`config.mk`:
```
export PLATFORM = asap7
export DESIGN_NAME = lc3_mem_seq
export DESIGN_NICKNAME = d
export VERILOG_FILES = /design/src/rtl/lc3_mem_seq.sv
export SDC_FILE = /design/constraint.sdc
export NUM_CORES = 1
export LEC_CHECK = 0
export ABC_CLOCK_PERIOD_IN_PS = 500
export BUFFER_PORTS_ARGS = -buffer_cell BUFx2_ASAP7_75t_R
export CORE_AREA = 1 1 10.3 8.7
export CORNER = TC
export CTS_CLUSTER_DIAMETER = 50
export DETAILED_ROUTE_END_ITERATION = 12
export DIE_AREA = 0 0 11.3 9.7
export GPL_ROUTABILITY_DRIVEN = 0
export GPL_TIMING_DRIVEN = 0
export PLACE_DENSITY = 0.84
export SLEW_MARGIN = 20
export SYNTH_ARGS = -nofsm -noshare
export SYNTH_HDL_FRONTEND = slang
export SYNTH_SLANG_ARGS = --single-unit
export TNS_END_PERCENT = 30
```
`constraint.sdc`:
```
# times in ps, capacitances in fF
create_clock -name CLK -period 500 [get_ports CLK]
set_input_delay 100 -clock CLK [delete_from_list [all_inputs] [get_ports CLK]]
set_output_delay 100 -clock CLK [all_outputs]
set_load 2 [all_outputs]
```
`src/rtl/lc3_mem_seq.sv`:
```
// Memory-access sequencer for the LC3 MAR/DRAM port.
// Runs one LD/ST/LDI/STI at a time through a Moore FSM; read results land in an internal MDR.
module lc3_mem_seq #(
   parameter int unsigned WIDTH = 16
) (
   input  logic             CLK,
   input  logic             RST_N,
   input  logic             REQ_VALID,
   output logic             REQ_READY,
   input  logic [1:0]       REQ_OP,
   input  logic [WIDTH-1:0] REQ_ADDR,
   input  logic [WIDTH-1:0] REQ_WDATA,
   output logic             RSP_VALID,
   output logic [WIDTH-1:0] RSP_DATA,
   output logic             MAR_LE,
   output logic             MAR_CONTROL,
   output logic             WE,
   output logic [WIDTH-1:0] Y,
   output logic [WIDTH-1:0] RD_DATA,
   input  logic [WIDTH-1:0] DATA
);

   typedef enum logic [2:0] {
      StIdle,
      StSetMar,
      StAccess,
      StPtr,
      StCapture,
      StDone
   } state_t;

   localparam logic [1:0] OpSt  = 2'b01;
   localparam logic [1:0] OpSti = 2'b11;

   state_t           state_q, state_d;
   logic [1:0]       op_q;
   logic [WIDTH-1:0] addr_q;
   logic [WIDTH-1:0] wdata_q;
   logic [WIDTH-1:0] mdr_q;
   logic             ind_q;
   logic             accept;

   assign accept = (state_q == StIdle) && REQ_VALID;

   always_ff @(posedge CLK or negedge RST_N) begin
      if (!RST_N) begin
         state_q <= StIdle;
      end else begin
         state_q <= state_d;
      end
   end

   always_ff @(posedge CLK or negedge RST_N) begin
      if (!RST_N) begin
         op_q    <= 2'b00;
         addr_q  <= '0;
         wdata_q <= '0;
         mdr_q   <= '0;
         ind_q   <= 1'b0;
      end else begin
         if (accept) begin
            op_q    <= REQ_OP;
            addr_q  <= REQ_ADDR;
            wdata_q <= REQ_WDATA;
            ind_q   <= REQ_OP[1];
         end
         if (state_q == StPtr) begin
            ind_q <= 1'b0;
         end
         if (state_q == StCapture) begin
            mdr_q <= DATA;
         end
      end
   end

   always_comb begin
      state_d = state_q;
      unique case (state_q)
         StIdle:    if (REQ_VALID) state_d = StSetMar;
         StSetMar:  state_d = StAccess;
         StAccess: begin
            if (ind_q)         state_d = StPtr;
            else if (op_q[0])  state_d = StDone;
            else               state_d = StCapture;
         end
         StPtr:     state_d = StAccess;
         StCapture: state_d = StDone;
         StDone:    state_d = StIdle;
         default:   state_d = StIdle;
      endcase
   end

   always_comb begin
      REQ_READY   = 1'b0;
      MAR_LE      = 1'b0;
      MAR_CONTROL = 1'b0;
      WE          = 1'b0;
      RSP_VALID   = 1'b0;
      unique case (state_q)
         StIdle:   REQ_READY = 1'b1;
         StSetMar: MAR_LE = 1'b1;
         // The pointer-fetch pass of an STI must not write.
         StAccess: WE = (op_q == OpSt) || ((op_q == OpSti) && !ind_q);
         StPtr: begin
            MAR_LE      = 1'b1;
            MAR_CONTROL = 1'b1;
         end
         StDone:   RSP_VALID = 1'b1;
         default: ;
      endcase
   end

   assign Y        = addr_q;
   assign RD_DATA  = wdata_q;
   assign RSP_DATA = mdr_q;

endmodule
```
==> impl_metrics.yaml, run 1 <==
route:
  first_pass_iters: 3
  drt-vias-per-instance: 5.85
  ant_nets: 0
  dr_total_vias: 2732
  drt-wirelength-per-cell_microns: 1.59
  drt_iter0_markers: 84
  drcViolationCount: 0
  routed_wl_microns: 741
yosys:
  ys_types: 18
  yosys.area.top_type_share_pct: 56.8
  syn_area_per_cell_sq_um: 0.147
  ys_seq_area_share_pct: 56.8
  synthCells: 245
  synth_seq_cells: 54
  syn_area_sq_um: 36.0
  ys_warn_count: 1
  yosys.area.top_type: "DFFASRHQNx1"
  ys_top_cells_by_area: "DFFASRHQNx1, NOR2x1, AO21x1"
grt:
  grt_start_max_net_pins: 55
  grt_pass1_vias: 2594
  grt_usage_pct: 8.47
  grt_pass1_wl_microns: 1200
  grt.busiest_layer: "M2"
  m4_usage_pct: 3.29
  m2_usage_pct: 18.6
  use_m3_pct: 15.2
  overflow: 0
timing:
  relSlewSlack_pct: 80.9
  finalSetupViolCount: 0
  slew_viol_final: 0
  rsz0062_at_grt: "false"
  worst_pin_slew_ps: 61.1
  tns_ps: 0
  hold_viol_final: 0
  timing.fmax_ghz: 2.77
  post-route-period-util_pct: 72.2
  finalClockSkew_ps: 4.28
  timing.final.crit_period_ps: 361
die:
  core_sq_um: 69.8
  initial_utilization_pct: 51.6
  die_height_microns: 9.70
  rows: 28
  die_w_microns: 11.3
  die_area_sq_um: 110
  ios: 106
worst_setup_path:
  crit_family: "flip-flops"
  critPathMaxStageDelay_ps: 85
  end_kind: "primary output"
  reg2regPathDepth: 4
  worst_path_max_delay_cell: "DFFASRHQNx1"
  rrSetupSlack_ps: 259
  required_ps: 400
  path_cells: "BUFx2, AND4x1, OA21x2, BUFx2"
  path_buf_inv: 2
  r2r_end: "RSP_DATA[7]"
  critPathMaxFanout: 10
  crit_top_cell: "BUFx2"
  crit_type: "register to primary output"
  r2r-start: "state_q[1]"
  cp.arrival_ps: 261
  worst_setup_path_start_kind: "register"
clock_tree:
  cts_root_buf: "BUFx2"
  cts.sinks: 54
  numCtsBuffers: 5
  cts_buffer_depth: 2
  cts_tree: "built"
  postCtsHoldBufs: 0
  cts-resized-gates: 0
  cts_setup_buffers: 0
  worstSkewPairLatency_ps: 55
  path_clk_slew_ps: 42
  htreeDepth: 2
pwr:
  ir_drop_v: 0.00321
  power_uw: 641
  p_leak_uw: 0.0321
  power.density_mw_per_mm2: 13200
cells_and_area:
  fillers: 393
  fin_nets: 465
  final_cell_mix: "BUFx2, DFFASRHQNx1, TIEHIx1"
  drive_gt1_share_pct: 38.2
  final_common_cell: "BUFx2"
  antenna_cells: 0
  syn2layout_area_growth_pct: 35.3
run:
  maxCapViolations: 0
outcome:
  status: "finished, final reports clean"
placement:
  dp_hpwl_microns: 578
  port-buffer-count: 105
worst_hold_path:
  min_path_type: "input pin to async pin"
## state kept, by name, summed over array words and instances (netlist names)
register	flops
RD_DATA	16
RSP_DATA	16
Y	16
state_q	3
op_q	2
ind_q	1
## cell type report
cell class                 count  area [sq um]  share of cell area, %
buffer                        16          1.88                   3.86
clock buffer                   6         0.539                   1.11
inverter                      53          2.32                   4.76
multi-input combinational    121          11.3                   23.2
sequential                    54          20.5                   42.0
tap                           56          1.63                   3.35
tie                           54          2.36                   4.85
timing repair buffer         107          8.24                   16.9
## cells in the mapped netlist
cell type     n
NAND2x1       1
DFFASRHQNx1  54
NOR2x1       35
AND2x2        2
INVx1        53
AO21x1       32
AO22x1        1
BUFx6f        7
AND4x1       19
BUFx12f       1
OA21x2        5
TIEHIx1       1
AO21x2       20
AND3x1        4
BUFx2         7
OA211x2       1
BUFx3         1
OR3x1         1
## report_power, final
part | switching [uW] | internal (uW) | total [uW]
Sequential | 39.6 | 210 | 250
Clock | 36.0 | 17.1 | 53.1
Combinational | 166 | 172 | 338
Total | 242 | 399 | 641
## worst max path at each step
stage,from,end,cells past startpoint
2_1_floorplan,state_q[0],WE,3
3_3_place_gp,state_q[0],WE,4
3_5_place_dp,state_q[0],WE,4
4_1_cts,state_q[0],WE,4
5_1_grt,state_q[0],WE,4
6_report,state_q[0],WE,4
## metal layers
layer	vias to the layer above	wire length [microns]
M1	1046	-
M2	1419	258
M3	189	343
M4	78	72
M5	0	66
M6	0	0
M7	-	0
## metrics by stage
| step | utilization, % | cells | setup WS, ps | hold WS, ps | instance area [sq um] |
|---|---|---|---|---|---|
| 2_1_floorplan | - | 298 | 236 | 73.5 | 38.3 |
| 3_3_place_gp | 68.2 | 459 | 208 | 69.6 | 47.6 |
| 3_5_place_dp | 68.2 | 459 | 208 | 70.0 | 47.6 |
| 4_1_cts | 69.0 | 465 | 137 | 54.0 | 48.2 |
| 5_1_grt | 69.8 | 467 | 129 | 31.5 | 48.7 |
| 6_report | 69.8 | 467 | 139 | 35.3 | 48.7 |
## worst register-to-register path, stage by stage (launching register included)
cell         delay, ps
DFFASRHQNx1         89
INVx1               35
OR3x1               42
BUFx3               37
AO21x1              24
## kinds of logic after synthesis
group | after synthesis | synth area share, %
buffers and inverters | 69 | 11.7
AND/OR/NAND/NOR | 62 | 15.8
AO/OA/AOI/OAI | 59 | 15.5
flip-flops | 54 | 56.8
other | 1 | 0.121
No activity file was read; power rests on OpenSTA's default activity.
==> inputs of run 2 (changes only) <==
--- a/config.mk
+++ b/config.mk
@@ -5,16 +5,16 @@
 export SDC_FILE = /design/constraint.sdc
 export NUM_CORES = 1
 export LEC_CHECK = 0
-export ABC_CLOCK_PERIOD_IN_PS = 500
+export ABC_CLOCK_PERIOD_IN_PS = 299
 export BUFFER_PORTS_ARGS = -buffer_cell BUFx2_ASAP7_75t_R
-export CORE_AREA = 1 1 10.3 8.7
+export CORE_AREA = 1 1 11.2 9.4
 export CORNER = TC
 export CTS_CLUSTER_DIAMETER = 50
 export DETAILED_ROUTE_END_ITERATION = 12
-export DIE_AREA = 0 0 11.3 9.7
+export DIE_AREA = 0 0 12.2 10.4
 export GPL_ROUTABILITY_DRIVEN = 0
 export GPL_TIMING_DRIVEN = 0
-export PLACE_DENSITY = 0.84
+export PLACE_DENSITY = 0.75
 export SLEW_MARGIN = 20
 export SYNTH_ARGS = -nofsm -noshare
 export SYNTH_HDL_FRONTEND = slang
==> constraint.sdc (replaced) <==
# times in ps, capacitances in fF
create_clock -name CLK -period 299 [get_ports CLK]
set_input_delay 59.8 -clock CLK [delete_from_list [all_inputs] [get_ports CLK]]
set_output_delay 59.8 -clock CLK [all_outputs]
set_load 2 [all_outputs]
==> run 2 against run 1 <==
- sequential cell count did not move
- final cell count up 1.7%
- cell area up 1.5%
- clock power up 69%
- critical path depth is 1 higher
- global-route usage down 0.96 points
- die area up 16%
- routed wire length increased by 6.7%
- highest routed layer unchanged
==> impl_metrics.yaml, run 2 (synthesis results as in run 1) <==
grt:
  grt_pass1_vias: 2645
  m4_usage_pct: 4.26
  grt.busiest_layer: "M2"
  grt_start_max_net_pins: 55
  grt_pass1_wl_microns: 1250
  m2_usage_pct: 16.7
  grt_usage_pct: 7.51
  use_m3_pct: 13.4
  overflow: 0
route:
  first_pass_iters: 3
  dr_total_vias: 2731
  drt-vias-per-instance: 5.75
  routed_wl_microns: 791
  ant_nets: 0
  drcViolationCount: 0
  drt-wirelength-per-cell_microns: 1.67
  drt_iter0_markers: 135
placement:
  port-buffer-count: 105
  dp_hpwl_microns: 595
  dp_cells: 463
timing:
  rsz0062_at_grt: "false"
  tns_ps: 0
  hold_viol_final: 0
  finalSetupViolCount: 0
  timing.fmax_ghz: 3.47
  timing.final.crit_period_ps: 289
  relSlewSlack_pct: 84.4
  post-route-period-util_pct: 96.5
  slew_viol_final: 0
  worst_pin_slew_ps: 49.9
  finalClockSkew_ps: 6.59
pwr:
  ir_drop_v: 0.00782
  power_uw: 1090
  p_leak_uw: 0.0332
  power.density_mw_per_mm2: 22000
run:
  maxCapViolations: 0
cells_and_area:
  final_cell_mix: "BUFx2, DFFASRHQNx1, TIEHIx1"
  fin_nets: 469
  final_common_cell: "BUFx2"
  drive_gt1_share_pct: 39.3
  final_cells: 475
  antenna_cells: 0
  postLayoutCoreUtil_pct: 60.2
  syn2layout_area_growth_pct: 37.4
die:
  rows: 30
  core_sq_um: 82.2
  die_height_microns: 10.4
  die_w_microns: 12.2
  ios: 106
  die_area_sq_um: 127
  initial_utilization_pct: 43.8
outcome:
  status: "finished, final reports clean"
clock_tree:
  cts_tree: "built"
  path_clk_slew_ps: 45
  cts_root_buf: "BUFx2"
  cts.sinks: 54
  numCtsBuffers: 5
  htreeDepth: 2
  worstSkewPairLatency_ps: 58
  cts_buffer_depth: 2
worst_hold_path:
  min_path_type: "input pin to async pin"
worst_setup_path:
  worst_setup_path_start_kind: "register"
  end_kind: "primary output"
  critPathMaxFanout: 10
  cp.arrival_ps: 229
  reg2regPathDepth: 7
  crit_type: "register to primary output"
  required_ps: 239
-- run 2: changes by cell type in the layout (fill, tap and decap cells not counted), sizes merged --
| cell | delta |
|---|---|
| BUF | +4 |
-- run 2: routing by layer --
metal,vias up,routed length [microns],share of wire (%)
M7,-,0,0
M6,0,0,0
M5,0,39,4.9
M4,47,100,13
M3,193,351,44
M2,1437,300,38
M1,1054,-,-
-- run 2: final cells by class --
| cell class | instances | area (sq um) |
|---|---|---|
| plain buffers | 16 | 2.03 |
| clock buffers | 6 | 0.539 |
| repair buffers | 111 | 8.66 |
| multi-input cells | 121 | 11.3 |
| flip-flops and latches | 54 | 20.5 |
| inverters | 53 | 2.36 |
| well taps | 60 | 1.75 |
| fillers | 436 | 32.8 |
| tie cells | 54 | 2.36 |
-- run 2: worst max-delay path, cell delays in order (launching register included) --
cell	delay [ps]
DFFASRHQNx1	67
BUFx6f	26
INVx3	11
BUFx6f	21
AND3x1	25
BUFx3	19
-- run 2: power by group --
part           internal [uW]  total, uW  switching (uW)
clock network           28.5       89.9            61.4
registers                352        413            61.6
logic                    300        587             287
total                    680       1090             410
-- run 2: final timing paths --
path / slack (ps) / to / start
worst max-delay path: 10 / RSP_VALID / state_q[2]
worst min-delay path: 7 / RD_DATA[10] / RST_N
worst max register to register: 48 / Y[15] / state_q[1]
worst min register to register: 67 / RSP_DATA[10] / RSP_DATA[10]
max in group asynchronous: 203 / RSP_DATA[2] / RST_N
min in group CLK: 13 / Y[11] / REQ_ADDR[11]
-- run 2: what timing repair did --
item / 4_1_cts / 5_1_grt
setup endpoints to repair: 2 / 3
resized for setup: 4 / 5
hold buffers: 0 / 1
setup buffers: 3 / 0
endpoints found under the hold margin: 0 / 7
pin swaps: 0 / 1
-- run 2: metrics by stage --
step	hold WS, ps	cell area [sq um]	setup slack (ps)
global route	4.24	49.5	0.726
global placement	70.0	47.7	47.4
floorplan	38.6	38.3	74.9
CTS	12.0	48.6	5.02
detailed placement	69.9	47.7	45.2
finish	7.36	49.5	10.5
==> inputs of run 3 (changes only) <==
--- a/config.mk
+++ b/config.mk
@@ -9,6 +9,7 @@
 export BUFFER_PORTS_ARGS = -buffer_cell BUFx2_ASAP7_75t_R
 export CORE_AREA = 1 1 11.2 9.4
 export CORNER = TC
+export CTS_BUF_LIST = BUFx8_ASAP7_75t_R BUFx16f_ASAP7_75t_R
 export CTS_CLUSTER_DIAMETER = 50
 export DETAILED_ROUTE_END_ITERATION = 12
 export DIE_AREA = 0 0 12.2 10.4
==> run 3 against run 2 <==
- non-clock buffer count shrank 1
- register-to-register slack gained 22 ps
- sequential power is essentially flat
- clock skew shrank 4.1 ps
- global-route usage shrank 0.12 points
- setup slack lost 3.7 ps
- final cell count shrank 0.21%
- cell area grew 0.47%
- combinational power shrank 1%
==> impl_metrics.yaml, run 3 (synthesis results as in run 1) <==
outcome:
  status: "finished, final reports clean"
grt:
  overflow: 0
  grt_pass1_wl_microns: 1240
  grt_usage_pct: 7.38
  grt_start_max_net_pins: 55
  grt_pass1_vias: 2633
clock_tree:
  cts.sinks: 54
  cts_buffer_depth: 2
  worstSkewPairLatency_ps: 48
  cts_tree: "built"
  cts_root_buf: "BUFx8"
  numCtsBuffers: 5
  path_clk_slew_ps: 20
  postCtsHoldBufs: 0
  htreeDepth: 2
timing:
  hold_viol_final: 0
  slew_viol_final: 0
  timing.fmax_ghz: 3.42
  relSlewSlack_pct: 84.4
  finalSetupViolCount: 0
  hold_ws_ps: 5.25
  timing.final.crit_period_ps: 292
  post-route-period-util_pct: 97.7
  finalClockSkew_ps: 2.51
  worst_pin_slew_ps: 49.8
worst_setup_path:
  critPathMaxFanout: 10
  cp.arrival_ps: 232
  worst_path_max_delay_cell: "DFFASRHQNx1"
  r2r_end: "RSP_DATA[10]"
  crit_family: "buffers and inverters"
  worst_setup_path_start_kind: "register"
  required_ps: 239
  critPathMaxStageDelay_ps: 61
  path_buf_inv: 4
  path_cells: "BUFx6f, INVx1, BUFx3, AND3x1, BUFx2"
  crit_type: "register to primary output"
  reg2regPathDepth: 5
  r2r-start: "state_q[0]"
  rrSetupSlack_ps: 70
  end_kind: "primary output"
pwr:
  p_leak_uw: 0.0334
  p_int_uw: 717
  power_frac_comb_pct: 51.4
  power.density_mw_per_mm2: 22700
  switching_share_pct: 36.4
  p_sw_uw: 410
  clock_power_share_pct: 11.7
  ir_drop_v: 0.00787
  pwr-share-seq_pct: 36.9
  power_uw: 1130
run:
  maxCapViolations: 0
route:
  dr_wl_m3_microns: 352
  highest_layer: "M5"
  dr_total_vias: 2738
  routed_wl_microns: 789
  drt-vias-per-instance: 5.78
  drt-wirelength-per-cell_microns: 1.66
  ant_nets: 0
  first_pass_iters: 2
  drt_iter0_markers: 68
  drt-m2-wl_microns: 298
  wl_m4_microns: 102
  drcViolationCount: 0
die:
  rows: 30
  die_area_sq_um: 127
  core_sq_um: 82.2
  die_height_microns: 10.4
  initial_utilization_pct: 43.8
  ios: 106
  die_w_microns: 12.2
cells_and_area:
  fin_nets: 468
  final_common_cell: "BUFx2"
  postLayoutCoreUtil_pct: 60.4
  fillers: 424
  final_area_sq_um: 49.7
  antenna_cells: 0
  final_cell_mix: "BUFx2, DFFASRHQNx1, TIEHIx1"
  drive_gt1_share_pct: 38.6
  final_cells: 474
  syn2layout_area_growth_pct: 38.0
placement:
  place_area_sq_um: 47.7
  port-buffer-count: 105
  dp_cells: 463
  dp_hpwl_microns: 595
worst_hold_path:
  min_path_type: "input pin to async pin"
[run 3: how the worst max path moves through the flow]
stage / from / to / depth (start not counted)
CTS: state_q[2] / RSP_VALID / 5
global route: state_q[2] / RSP_VALID / 5
finish: state_q[2] / RSP_VALID / 5
global placement: state_q[0] / WE / 4
floorplan: state_q[0] / WE / 3
detailed placement: state_q[0] / WE / 4
[run 3: cell type report]
class,instances,area [sq um],share of cell area (%)
repair buffers,110,8.56,17.2
flip-flops and latches,54,20.5,41.2
clock buffers,6,1.05,2.11
multi-input cells,121,11.3,22.7
well taps,60,1.75,3.52
plain buffers,16,1.90,3.81
tie cells,54,2.36,4.75
inverters,53,2.32,4.66
[run 3: stage by stage]
step | worst slack, ps | TNS, ps
after floorplan | 74.9 | 0
after global placement | 47.4 | 0
after detailed placement | 45.2 | 0
after CTS | 0.798 | 0
after global routing | -0.799 | -0.799
final | 6.79 | 0
[run 3: per-layer routing]
| layer | GRT usage, % | vias up |
|---|---|---|
| M7 | 0 | - |
| M6 | 0 | 0 |
| M5 | 2.40 | 0 |
| M4 | 4.26 | 43 |
| M3 | 13.4 | 205 |
| M2 | 16.5 | 1438 |
| M1 | - | 1052 |
[run 3: power by group through the flow]
stage	clock, uW	sequential (uW)	combinational (uW)
2_1_floorplan	0	418	406
3_3_place_gp	0	424	561
3_5_place_dp	0	426	566
4_1_cts	134	417	581
5_1_grt	138	422	609
6_report	132	416	580
[run 3: timing repair]
item,CTS,global route
setup buffers,3,0
setup endpoints to repair,1,1
gates resized for setup,0,1
